--- src/rtl/lfsr_32_7_6_pkg.sv ---
// Shared definitions for the LFSR_32_7_6 descrambler: FSM states, history
// length and the keystream tap positions within the history register.
package lfsr_32_7_6_pkg;

    typedef enum logic [1:0] {
        ACQUIRE = 2'd0,
        VERIFY  = 2'd1,
        LOCKED  = 2'd2
    } state_t;

    localparam int LFSR_LEN = 32;

    // Taps into H (H[j] = k[n-1-j]) giving k[n-1], k[n-26], k[n-27], k[n-31]
    localparam int TAP_0  = 0;
    localparam int TAP_25 = 25;
    localparam int TAP_26 = 26;
    localparam int TAP_30 = 30;

endpackage

--- src/rtl/lfsr_32_7_6_predictor.sv ---
// Keystream history and next-bit predictor. Holds H, shifts in either the
// received bit (while acquiring) or its own prediction (verify / locked),
// and reports whether the next shift would leave H nonzero.
module lfsr_32_7_6_predictor
    import lfsr_32_7_6_pkg::*;
(
    input  logic i_clk,
    input  logic i_rst_n,
    input  logic i_en,
    input  logic i_clr,
    input  logic i_sel_p,
    input  logic i_din,
    output logic o_p,
    output logic o_nz_next
);

    logic [LFSR_LEN-1:0] r_h;
    logic                w_p;
    logic                w_shift_in;
    logic                w_unused_msb;

    assign w_p          = r_h[TAP_0] ^ r_h[TAP_25] ^ r_h[TAP_26] ^ r_h[TAP_30];
    assign w_shift_in   = i_sel_p ? w_p : i_din;
    // H[31] only ages out of the window; it is never a tap
    assign w_unused_msb = r_h[LFSR_LEN-1];
    assign o_nz_next    = w_shift_in | (|r_h[LFSR_LEN-2:0]);
    assign o_p          = w_p;

    // History shift register; clear wins over a shift in the same cycle
    always_ff @(posedge i_clk or negedge i_rst_n) begin
        if (!i_rst_n) begin
            r_h <= '0;
        end else if (i_clr) begin
            r_h <= '0;
        end else if (i_en) begin
            r_h <= {r_h[LFSR_LEN-2:0], w_shift_in};
        end
    end

endmodule

--- src/rtl/lfsr_32_7_6_descrambler.sv ---
// Self-synchronising receive descrambler for the LFSR_32_7_6 keystream.
// Acquires keystream phase from a zero-plaintext training run, verifies the
// prediction for VERIFY_LEN bits, then XORs the predicted keystream onto din.
module lfsr_32_7_6_descrambler
    import lfsr_32_7_6_pkg::*;
#(
    parameter int VERIFY_LEN = 64,
    parameter int MISS_TOL   = 0,
    parameter int FAIL_W     = 8
) (
    input  logic              clock,
    input  logic              reset_n,
    input  logic              din,
    input  logic              din_valid,
    input  logic              resync,
    output logic              dout,
    output logic              dout_valid,
    output logic              locked,
    output logic [FAIL_W-1:0] fail_cnt
);

    localparam int              MW         = $clog2(MISS_TOL + 2);
    localparam logic [MW-1:0]   MISS_TOL_V = MW'(MISS_TOL);
    localparam logic [6:0]      VLAST      = 7'(VERIFY_LEN - 1);
    localparam logic [6:0]      ACQ_LAST   = 7'(LFSR_LEN - 1);

    state_t            r_state;
    state_t            w_state_nxt;
    logic [6:0]        r_bit_cnt;
    logic [6:0]        w_bit_cnt_nxt;
    logic [MW-1:0]     r_miss_cnt;
    logic [MW-1:0]     w_miss_cnt_nxt;
    logic [MW-1:0]     w_miss_sum;
    logic [FAIL_W-1:0] r_fail_cnt;
    logic              r_dout;
    logic              r_dout_valid;

    logic              w_p;
    logic              w_nz_next;
    logic              w_h_en;
    logic              w_h_clr;
    logic              w_sel_p;
    logic              w_fail_inc;
    logic              w_mismatch;

    lfsr_32_7_6_predictor u_pred (
        .i_clk     (clock),
        .i_rst_n   (reset_n),
        .i_en      (w_h_en),
        .i_clr     (w_h_clr),
        .i_sel_p   (w_sel_p),
        .i_din     (din),
        .o_p       (w_p),
        .o_nz_next (w_nz_next)
    );

    assign w_mismatch = din ^ w_p;
    assign w_miss_sum = r_miss_cnt + MW'(w_mismatch);

    // Next-state, counter and history-control decode
    always_comb begin
        w_state_nxt    = r_state;
        w_bit_cnt_nxt  = r_bit_cnt;
        w_miss_cnt_nxt = r_miss_cnt;
        w_h_en         = 1'b0;
        w_h_clr        = 1'b0;
        w_sel_p        = 1'b0;
        w_fail_inc     = 1'b0;
        if (resync) begin
            w_state_nxt    = ACQUIRE;
            w_bit_cnt_nxt  = '0;
            w_miss_cnt_nxt = '0;
            w_h_clr        = 1'b1;
        end else if (din_valid) begin
            case (r_state)
                ACQUIRE: begin
                    w_h_en = 1'b1;
                    if ((r_bit_cnt >= ACQ_LAST) && w_nz_next) begin
                        w_state_nxt   = VERIFY;
                        w_bit_cnt_nxt = '0;
                    end else if (r_bit_cnt < ACQ_LAST) begin
                        w_bit_cnt_nxt = r_bit_cnt + 7'd1;
                    end
                end
                VERIFY: begin
                    w_h_en  = 1'b1;
                    w_sel_p = 1'b1;
                    if (w_miss_sum > MISS_TOL_V) begin
                        w_state_nxt    = ACQUIRE;
                        w_bit_cnt_nxt  = '0;
                        w_miss_cnt_nxt = '0;
                        w_h_clr        = 1'b1;
                        w_fail_inc     = 1'b1;
                    end else if (r_bit_cnt == VLAST) begin
                        w_state_nxt    = LOCKED;
                        w_bit_cnt_nxt  = '0;
                        w_miss_cnt_nxt = '0;
                    end else begin
                        w_bit_cnt_nxt  = r_bit_cnt + 7'd1;
                        w_miss_cnt_nxt = w_miss_sum;
                    end
                end
                LOCKED: begin
                    w_h_en  = 1'b1;
                    w_sel_p = 1'b1;
                end
                default: begin
                    w_state_nxt = ACQUIRE;
                end
            endcase
        end
    end

    // FSM state and counter registers
    always_ff @(posedge clock or negedge reset_n) begin
        if (!reset_n) begin
            r_state    <= ACQUIRE;
            r_bit_cnt  <= '0;
            r_miss_cnt <= '0;
        end else begin
            r_state    <= w_state_nxt;
            r_bit_cnt  <= w_bit_cnt_nxt;
            r_miss_cnt <= w_miss_cnt_nxt;
        end
    end

    // Saturating count of verification failures; resync leaves it alone
    always_ff @(posedge clock or negedge reset_n) begin
        if (!reset_n) begin
            r_fail_cnt <= '0;
        end else if (w_fail_inc && (r_fail_cnt != {FAIL_W{1'b1}})) begin
            r_fail_cnt <= r_fail_cnt + 1'b1;
        end
    end

    // Registered descrambled output; dout holds its last value when idle
    always_ff @(posedge clock or negedge reset_n) begin
        if (!reset_n) begin
            r_dout       <= 1'b0;
            r_dout_valid <= 1'b0;
        end else begin
            r_dout_valid <= din_valid && !resync && (r_state == LOCKED);
            if (din_valid && !resync && (r_state == LOCKED)) begin
                r_dout <= din ^ w_p;
            end
        end
    end

    assign dout       = r_dout;
    assign dout_valid = r_dout_valid;
    assign locked     = (r_state == LOCKED);
    assign fail_cnt   = r_fail_cnt;

endmodule

--- config.mk ---
export PLATFORM = ihp-sg13g2
export DESIGN_NAME = lfsr_32_7_6_descrambler
export DESIGN_NICKNAME = d
export VERILOG_FILES = /design/src/rtl/lfsr_32_7_6_pkg.sv /design/src/rtl/lfsr_32_7_6_predictor.sv /design/src/rtl/lfsr_32_7_6_descrambler.sv
export SDC_FILE = /design/constraint.sdc
export NUM_CORES = 1
export LEC_CHECK = 0
export BUFFER_PORTS_ARGS = -buffer_cell sg13g2_buf_2
export CAP_MARGIN = 20
export CORE_UTILIZATION = 45
export CTS_CLUSTER_DIAMETER = 40
export DETAILED_ROUTE_END_ITERATION = 16
export HOLD_SLACK_MARGIN = 0.03
export PLACE_DENSITY_LB_ADDON = 0.08
export SETUP_SLACK_MARGIN = 0.2
export SYNTH_ARGS = -nofsm -noshare
export SYNTH_HDL_FRONTEND = slang
export SYNTH_HIERARCHICAL = 1
export SYNTH_SLANG_ARGS = --single-unit
--- constraint.sdc ---
create_clock -name clock -period 3.5 [get_ports clock]
set_input_delay 0.175 -clock clock [delete_from_list [all_inputs] [get_ports clock]]
set_output_delay 0.175 -clock clock [all_outputs]
set_load 0.02 [all_outputs]
==> flow_summary_export.csv, run 1 <==
group,metric,value,unit
worst_hold_path,hold_path_startpoint,"resync",
critical_path,crit_slowest_cell,"xor2_1",
global_route,grt_pass1_wl,11.1,mm
pwr,p_int,0.888,mW
worst_hold_path,worstHoldEndpoint,"r_bit_cnt[0]",
pwr,power.density,220,nW/um^2
critical_path,worstSetupPathType,"reg -> reg",
routing,drt_iter0_markers,112,
pwr,p_total,1.05,mW
pwr,p_clk_frac,0.220,
timing,post-route-min-period,1820,ps
floorplan,die_h,134,um
critical_path,end_kind,"flip-flop",
critical_path,ff2ff_setup_slack,1680,ps
global_route,gr-total-overflow,0,
floorplan,pin_count,16,
yosys,synth_common_cells,"nand2_1, dfrbpq_1, a21oi_1",
cells_and_area,diodes,0,
clocking,postCtsSetupRepairBufs,0,
yosys,ys_seq_elements,50,
yosys,synthFlopType,"dfrbpq_1",
placement,io_buffers,15,
critical_path,reg2reg_depth,9,
critical_path,cp_cell_sequence,"xor2_1 -> xnor2_1 -> xor2_1 -> nor2b_1 -> a21o_1 -> buf_1 -> buf_1 -> buf_1 -> a21oi_1",
cells_and_area,stdcell_area,4770,sq um
yosys,yosysTopAreaCell,"dfrbpq_1",
routing,drtPass1Iterations,4,
floorplan,die_x,134,um
routing,vias_per_cell,6.19,
pwr,ir_drop,2.82,mV
yosys,ys_seq_area_frac,0.552,
routing,ant_nets,0,
pwr,sequentialPowerShare,0.741,
placement,placed_area,4600,sq um
timing,fanout_violations,0,
clocking,clk_pin_slew,50,ps
floorplan,die_area,18000,sq um
pwr,p_comb_frac,0.039,
floorplan,rows,25,
clocking,cts.path.max_buffers,2,
critical_path,worstPathArrival,1940,ps
placement,place.gp.congestion,0.439,
cells_and_area,fin_nets,306,
placement,hpwl,4.96,mm
critical_path,critical_path.max_stage_delay,240,ps
clocking,cts_buffers,9,
floorplan,start_util,0.475,
clocking,root_buffer,"buf_4",
critical_path,crit_top_cell,"buf_1",
timing,period_share,0.520,
yosys,yosysMostFrequentCell,"nand2_1",
timing,fmaxAchievable,550,MHz
timing,holdWs,110,ps
worst_hold_path,timing.hold.worst_path_depth,2,
pwr,sw_frac_of_total,0.155,
yosys,yosys.cell_types.count,29,
timing,hold_violations,0,
global_route,first_global_vias,1927,
global_route,gr-usage-all-layers,0.0548,
critical_path,critPathBufInv,3,
yosys,ys_top_cells_by_area,"dfrbpq_1, nand2_1, a21oi_1",
cells_and_area,fin_util,0.510,
routing,vias,1889,
timing,setup_viol,0,
yosys,synth_area,4440,sq um
timing,tightest_slew,241,ps
critical_path,path_delay_family,"XOR/XNOR gates",
yosys,synth_top_area_frac,0.552,
status,status,"finished clean",
floorplan,core,9340,sq um
clocking,clock_latency,240,ps
cells_and_area,area_growth,7.48,%
cells_and_area,drive_above_1_share,0.105,
critical_path,crit_start,"u_pred/r_h[0]",
job,drv_cap,0,
yosys,syn-num-nets,272,
cells_and_area,n_fill_cell,546,
routing,wl_per_cell,22.1,um
global_route,grt_max_degree,9,
routing,drc,0,
global_route,antenna_found_initial,0,
floorplan,nWellTaps,0,
yosys,yosys_warnings,4,
critical_path,crit_fanout,8,
timing,clock_skew,5.06,ps
critical_path,cp-start-kind,"flip-flop",
critical_path,r2r_start,"u_pred/r_h[0]",
worst_hold_path,worstHoldPathType,"in -> reg",
critical_path,crit_required,3620,ps
timing,relSlewSlack,0.904,
clocking,h-tree-depth,3,
clocking,ctsResizeCount,0,
timing,rsz0062_at_grt,"false",
timing,finalSetupTns,0,ps
pwr,p_leak,302,nW
critical_path,r2r-end,"u_pred/r_h[17]",
clocking,cts_tree,"built",
clocking,holdBufCountCts,0,
yosys,synth.avg_cell_area,16.6,sq um
pwr,switchingPower,0.163,mW
routing,drt_wl_total,6.76,mm
critical_path,worst-path-stages,9,
timing,slew_viol_final,0,
yosys,synthCells,267,
clocking,cts_num_sinks,50,
## registers in the layout, indices dropped and copies added, names as in the netlist
register	count
dout_valid	1
fail_cnt	8
r_state	2
r_bit_cnt	7
u_pred/r_h	31
dout	1
## per-layer routing
layer   routed length [um]  up-vias  GRT usage  share of wire
Metal3                3070       11     0.0874           0.45
Metal5                   0        -          0              0
Metal4                  70        0          0          0.010
Metal2                3610      862      0.138           0.54
Metal1                   -     1016          -              -
## worst reg2reg max path: stages (launching register included)
cell and delay, ps:
dfrbpq_1 220, xor2_1 140, xnor2_1 150, xor2_1 240
nor2b_1 170, a21o_1 190, buf_1 160, buf_1 170
buf_1 190, a21oi_1 60
## final cells by class
| class | count | area (sq um) | area share |
|---|---|---|---|
| inverter | 6 | 34.5 | 0.00723 |
| multi-input combinational | 199 | 1840 | 0.386 |
| clock buffer | 9 | 131 | 0.0274 |
| clock inverter | 6 | 32.7 | 0.00685 |
| timing repair buffer | 35 | 281 | 0.0590 |
| sequential | 50 | 2450 | 0.514 |
## cells by family (layout without fill, tap and decap cells)
group / count (synthesis) / after routing / share of synthesized area
multiplexers: 2 / 2 / 0.00818
buffers and inverters: 18 / 56 / 0.0331
AND/OR/NAND/NOR: 132 / 132 / 0.259
AO/OA/AOI/OAI: 56 / 56 / 0.118
XOR/XNOR: 9 / 9 / 0.0294
flip-flops: 50 / 50 / 0.552
## power by group through the flow
stage	clock network [mW]	logic (mW)	registers, mW
floorplan	0	0.0237	0.791
global placement	0	0.0421	0.790
detailed placement	0	0.0420	0.790
CTS	0.239	0.0422	0.779
global route	0.258	0.0460	0.778
finish	0.231	0.0413	0.779
## metrics by stage
stage,instances,setup slack (ps)
4_1_cts,305,1650
5_1_grt,305,1450
3_5_place_dp,290,1670
3_3_place_gp,290,1720
6_report,305,1680
2_1_floorplan,267,2230
## placed cells by master, fill, tap and decap left out
cell	count
a21o_1	2
a21oi_1	44
a21oi_2	1
a22oi_1	1
and2_1	3
and3_1	2
and4_1	2
buf_1	20
buf_2	15
buf_4	9
dfrbpq_1	50
inv_1	11
inv_2	1
mux2_1	2
nand2_1	69
nand2b_1	6
nand2b_2	3
nand3_1	7
nand3b_1	6
nand4_1	3
nor2_1	14
nor2b_1	4
nor3_1	1
nor3_2	3
nor4_1	8
o21ai_1	8
or4_1	1
xnor2_1	6
xor2_1	3
## worst max-delay path by stage
stage                     end  slack [ps]
6_report       u_pred/r_h[17]        1680
4_1_cts        u_pred/r_h[17]        1650
3_5_place_dp   u_pred/r_h[17]        1670
2_1_floorplan   u_pred/r_h[0]        2230
3_3_place_gp   u_pred/r_h[15]        1720
5_1_grt        u_pred/r_h[17]        1450
Note: power is estimated with default switching activity, not from simulation.
==> run 2: changes to the inputs <==
==> constraint.sdc (replaced) <==
create_clock -name clock -period 1.78 [get_ports clock]
set_input_delay 0.089 -clock clock [delete_from_list [all_inputs] [get_ports clock]]
set_output_delay 0.089 -clock clock [all_outputs]
set_load 0.02 [all_outputs]
==> run 2 against run 1 <==
Net effect: core utilization increased by 0.54 points; worst setup slack worse by 1400 ps; cell count rose by 0.98%; fmax rose by 24%; sequential cell count unchanged; count of clock-buffer cells in the layout stayed put; design area up 1.1%; worst hold slack got worse by 48 ps; via count is 1.2% higher; critical path depth is 1 lower; sequential power grew 96%; combinational power rose by 110%.
==> flow_summary_export.csv, run 2 (synthesis results as in run 1) <==
group,metric,value,unit
status,status,"finished clean",
timing,post-route-min-period,1460,ps
clocking,root_buffer,"buf_4",
cells_and_area,multi_input_comb_area,1860,sq um
pwr,power.density,430,nW/um^2
timing,fanout_violations,0,
clocking,clock_latency,240,ps
pwr,p_leak,298,nW
placement,place.gp.congestion,0.439,
placement,hpwl,4.95,mm
routing,vias_per_cell,6.21,
routing,dr_wl_metal3,3.16,mm
job,drv_cap,0,
floorplan,nWellTaps,0,
routing,drt_iter0_markers,109,
global_route,gr-total-overflow,0,
cells_and_area,seqCellArea,2450,sq um
critical_path,path_delay_family,"XOR/XNOR gates",
timing,tightest_slew,257,ps
pwr,ir_drop,5.09,mV
global_route,gr-usage-all-layers,0.0561,
global_route,grt_max_degree,9,
cells_and_area,drive_above_1_share,0.120,
timing,slew_viol_final,0,
clocking,cts.path.max_buffers,2,
clocking,clk_pin_slew,50,ps
critical_path,critPathBufInv,1,
critical_path,cp-start-kind,"flip-flop",
placement,dp_slack,231,ps
cells_and_area,n_fill_cell,551,
floorplan,rows,25,
routing,wl_per_cell,22.5,um
timing,setup_viol,0,
global_route,gr-max-usage-layer,"Metal2",
critical_path,worstSetupPathType,"reg -> reg",
floorplan,core,9340,sq um
placement,io_buffers,15,
global_route,grt_pass1_wl,11.4,mm
floorplan,pin_count,16,
clocking,cts_tree,"built",
global_route,first_global_vias,1884,
timing,fmaxAchievable,684,MHz
timing,hold_violations,0,
timing,period_share,0.822,
global_route,use_metal2,0.142,
global_route,grt_use_metal4,0,
routing,vias,1912,
routing,drtPass1Iterations,4,
routing,metal4_length,36,um
critical_path,crit_slowest_cell,"dfrbpq_1",
timing,clock_skew,9.25,ps
critical_path,critical_path.max_stage_delay,220,ps
critical_path,worstPathArrival,1580,ps
routing,drt_wl_total,6.94,mm
global_route,grt_use_metal3,0.0886,
global_route,antenna_found_initial,0,
critical_path,end_kind,"flip-flop",
clocking,cts_num_sinks,50,
timing,rsz0062_at_grt,"false",
floorplan,die_area,18000,sq um
cells_and_area,most-common-layout-cells,"nand2_1, dfrbpq_1, a21oi_1",
pwr,p_total,2.07,mW
floorplan,die_h,134,um
cells_and_area,diodes,0,
placement,placed_area,4610,sq um
floorplan,start_util,0.475,
cells_and_area,fin_util,0.516,
clocking,h-tree-depth,3,
critical_path,cp_cell_sequence,"xor2_1 -> xnor2_1 -> xor2_1 -> buf_1 -> nand2b_2 -> nor3_2 -> nand3_1 -> xnor2_1",
cells_and_area,largest_register,"u_pred/r_h",
cells_and_area,area_growth,8.63,%
cells_and_area,final_common_cell,"nand2_1",
cells_and_area,largest_register_ffs,31,
critical_path,crit_required,1900,ps
critical_path,crit_fanout,6,
cells_and_area,fin_nets,309,
timing,finalSetupTns,0,ps
clocking,cts_buffers,9,
worst_hold_path,worstHoldPathType,"in -> async",
routing,drc,0,
timing,worst_slack,317,ps
timing,relSlewSlack,0.898,
routing,wl_metal2,3.75,mm
routing,ant_nets,0,
floorplan,die_x,134,um
cells_and_area,stdcell_area,4820,sq um
[run 2: changes by cell type in the layout (fill, tap and decap cells not counted)]
cell,delta
a21oi_2,+2
a21o_2,+2
a21oi_1,-2
nand2b_1,-1
nand2b_2,+1
buf_1,+2
a21o_1,-2
dlygate4sd3_1,+1
[run 2: cell type report]
type	count	share of cell area
Sequential cell	50	0.508
Multi-Input combinational cell	199	0.386
Timing Repair Buffer	38	0.0648
Clock buffer	9	0.0271
Inverter	6	0.00715
Clock inverter	6	0.00678
[run 2: worst paths after layout]
check / from / to / slack, ps / cells after the start
worst min-delay path: reset_n / u_pred/r_h[29] / 60 / 1
worst max register to register: u_pred/r_h[0] / fail_cnt[4] / 320 / 8
worst max-delay path: u_pred/r_h[0] / fail_cnt[4] / 320 / 8
worst min register to register: fail_cnt[2] / fail_cnt[2] / 300 / 1
min in group clock: din_valid / dout_valid / 100 / 3
max in group asynchronous: reset_n / dout / 1180 / 3
[run 2: worst register-to-register path, stage by stage, from the launching register on]
cell	delay, ps
dfrbpq_1	220
xor2_1	140
xnor2_1	160
xor2_1	160
buf_1	130
nand2b_2	80
nor3_2	210
nand3_1	140
xnor2_1	110
[run 2: timing repair]
item / CTS / global route
setup buffers: 0 / 1
endpoints found under the hold margin: 1 / 0
setup endpoints to repair: 0 / 34
hold buffers: 1 / 0
resized for setup: 0 / 5
[run 2: routing by layer]
metal,vias up,share of wire
Metal1,1024,-
Metal4,0,0.0052
Metal3,6,0.45
Metal5,-,0
Metal2,882,0.54
[run 2: metrics by stage]
| stage | hold WS [ps] | cells |
|---|---|---|
| 3_3_place_gp | 241 | 291 |
| 3_5_place_dp | 241 | 291 |
| 2_1_floorplan | 186 | 267 |
| 4_1_cts | 58.1 | 307 |
| 6_report | 61.9 | 308 |
| 5_1_grt | 47.1 | 308 |
[run 2: power breakdown]
group	internal, mW	switching (mW)
Sequential	1.52	0.00852
Combinational	0.0282	0.0584
Clock	0.197	0.258
==> run 3: changes to the inputs <==
--- a/config.mk
+++ b/config.mk
@@ -5,6 +5,7 @@
 export SDC_FILE = /design/constraint.sdc
 export NUM_CORES = 1
 export LEC_CHECK = 0
+export ABC_AREA = 1
 export BUFFER_PORTS_ARGS = -buffer_cell sg13g2_buf_2
 export CAP_MARGIN = 20
 export CORE_UTILIZATION = 45
==> constraint.sdc (replaced) <==
create_clock -name clock -period 1.45 [get_ports clock]
set_input_delay 0.0725 -clock clock [delete_from_list [all_inputs] [get_ports clock]]
set_output_delay 0.0725 -clock clock [all_outputs]
set_load 0.02 [all_outputs]
==> run 3 against run 2 <==
Net effect: cell count increased by 17%; critical path type unchanged; clock skew decreased by 4.5 ps; non-clock buffer count increased by 28; largest cell class unchanged.
==> flow_summary_export.csv, run 3 <==
group,metric,value,unit
global_route,first_global_vias,1987,
placement,placed_area,4730,sq um
placement,io_buffers,15,
yosys,synthCells,284,
clocking,cts.path.max_buffers,2,
yosys,synth.avg_cell_area,15.9,sq um
cells_and_area,largest_register_ffs,31,
pwr,power.density,682,nW/um^2
cells_and_area,seqCellArea,2460,sq um
floorplan,rows,26,
clocking,root_buffer,"buf_4",
clocking,clk_pin_slew,50,ps
timing,period_share,0.929,
cells_and_area,final_common_cell,"inv_1",
routing,drc,0,
yosys,ys_top_cells_by_area,"dfrbpq_1, nand2_1, o21ai_1",
timing,hold_violations,0,
timing,tightest_slew,533,ps
pwr,p_comb_frac,0.257,
yosys,yosys_warnings,4,
clocking,h-tree-depth,3,
cells_and_area,most-common-layout-cells,"inv_1, dfrbpq_1, o21ai_1",
floorplan,die_area,18200,sq um
critical_path,worstSetupPathType,"reg -> reg",
cells_and_area,area_growth,22.0,%
yosys,synthSimpleGateAreaFrac,0.214,
yosys,synth_comb_area_leader,"simple AND/OR/NAND/NOR gates",
routing,drtPass1Iterations,4,
yosys,synthMuxAreaShare,0.00403,
job,drv_cap,0,
critical_path,cp-start-kind,"flip-flop",
clocking,cts_tree,"built",
yosys,synth_area,4500,sq um
routing,ant_nets,0,
critical_path,reg2reg_depth,12,
critical_path,crit_required,1560,ps
floorplan,pin_count,16,
placement,place.gp.congestion,0.446,
pwr,switchingPower,0.913,mW
critical_path,worstPathArrival,1450,ps
pwr,p_clk_frac,0.148,
global_route,gr-usage-all-layers,0.0545,
yosys,synthFlopType,"dfrbpq_1",
pwr,ir_drop,4.84,mV
floorplan,core,9770,sq um
critical_path,end_kind,"flip-flop",
yosys,synth_top_area_frac,0.544,
yosys,yosysMostFrequentCell,"dfrbpq_1",
routing,drt_iter0_markers,113,
cells_and_area,drive_above_1_share,0.317,
floorplan,die_h,135,um
global_route,gr-total-overflow,0,
global_route,antenna_found_initial,0,
timing,post-route-min-period,1350,ps
clocking,clock_latency,230,ps
global_route,grt_max_degree,9,
cells_and_area,stdcell_area,5490,sq um
yosys,ys_seq_area_frac,0.544,
pwr,p_leak,301,nW
floorplan,die_x,135,um
routing,drt_wl_total,7.00,mm
yosys,synth_compound_area_frac,0.112,
timing,rsz0062_at_grt,"true",
global_route,grt_pass1_wl,11.2,mm
timing,slew_viol_final,0,
yosys,synth_common_cells,"dfrbpq_1, nand2_1, inv_1",
placement,hpwl,4.87,mm
timing,relSlewSlack,0.788,
clocking,cts_buffers,9,
critical_path,ff2ff_setup_slack,100,ps
worst_hold_path,worstHoldPathType,"in -> async",
timing,clock_skew,4.80,ps
cells_and_area,multi_input_comb_area,1830,sq um
routing,vias,1945,
floorplan,nWellTaps,0,
cells_and_area,fin_nets,360,
clocking,holdBufCountCts,0,
clocking,cts_num_sinks,50,
yosys,yosys.cell_types.count,27,
timing,fmaxAchievable,742,MHz
timing,finalSetupTns,0,ps
routing,wl_per_cell,19.4,um
pwr,sw_frac_of_total,0.244,
floorplan,start_util,0.461,
cells_and_area,n_fill_cell,540,
timing,fanout_violations,0,
critical_path,crit_fanout,7,
yosys,ys_seq_elements,50,
routing,vias_per_cell,5.40,
pwr,p_int,2.83,mW
cells_and_area,largest_register,"u_pred/r_h",
timing,setup_viol,0,
pwr,sequentialPowerShare,0.595,
cells_and_area,diodes,0,
timing,holdWs,56.6,ps
yosys,synthXorXnorAreaFrac,0.0419,
yosys,syn-num-nets,289,
yosys,yosysTopAreaCell,"dfrbpq_1",
status,status,"finished clean",
==> run 3: changes by cell type in the layout (fill, tap and decap cells not counted), moves of 8 or more <==
| cell | delta |
|---|---|
| nand2_1 | -37 |
| a21oi_1 | -34 |
| inv_1 | +34 |
| nand2_2 | +28 |
| o21ai_1 | +25 |
| buf_2 | +14 |
| a21oi_2 | +9 |
| nand3_1 | +9 |
| nor2_2 | +8 |
| nor4_1 | -8 |
==> run 3: final timing paths <==
path / startpoint / to
setup / recovery: u_pred/r_h[0] / r_bit_cnt[0]
hold / removal: reset_n / u_pred/r_h[28]
setup reg to reg: u_pred/r_h[0] / r_bit_cnt[0]
hold reg to reg: u_pred/r_h[20] / u_pred/r_h[21]
max in group asynchronous: reset_n / fail_cnt[2]
min in group clock: resync / r_state[0]
==> run 3: stage by stage <==
stage               std cells  setup slack, ps  total power [mW]   util
floorplan                 284             90.3              2.74      -
global placement          317             64.0              2.92  0.485
detailed placement        317             10.2              2.92  0.485
CTS                       349              142              3.60  0.529
global route              360            -5.42              3.94  0.563
finish                    360              102              3.75  0.563
==> run 3: area by class of cell <==
class	instances	share of cell area
flip-flops and latches	50	0.448
multi-input cells	182	0.333
repair buffers	66	0.134
inverters	46	0.0538
clock buffers	10	0.0251
clock inverters	6	0.00594
==> run 3: power groups by stage <==
stage	registers, mW	clock network, mW	logic, mW
after floorplan	2.26	0	0.481
after global placement	2.24	0	0.680
after detailed placement	2.24	0	0.677
after CTS	2.22	0.577	0.803
after global routing	2.25	0.631	1.06
final	2.23	0.555	0.963
==> run 3: critical path: stages, from the launching register on <==
cell and delay (ps):
dfrbpq_2 200, buf_2 90, buf_8 80, inv_4 30, nand4_1 100, nor2_1 90, nand2_2 70, nor2_2 70
nand2_2 70, nand3b_1 170, nand2_2 120, inv_8 60, a21oi_1 80
==> run 3: cell families (layout without fill, tap and decap cells) <==
| family | count (synthesis) | after routing |
|---|---|---|
| multiplexers | 1 | 1 |
| AND/OR/NAND/NOR | 113 | 113 |
| AO/OA/AOI/OAI | 55 | 55 |
| buffers and inverters | 52 | 128 |
| flip-flops | 50 | 50 |
| XOR/XNOR | 13 | 13 |
==> run 3: per-layer routing <==
metal,GRT usage,wire [um],vias up
Metal3,0.0827,2870,9
Metal1,-,-,1099
Metal5,0,0,-
Metal2,0.142,4110,837
Metal4,0,17,0
==> run 3: timing repair <==
item / in CTS / in global routing
endpoints found under the setup margin: 44 / 48
resized for setup: 27 / 51
pin swaps: 10 / 13
setup buffers: 16 / 11
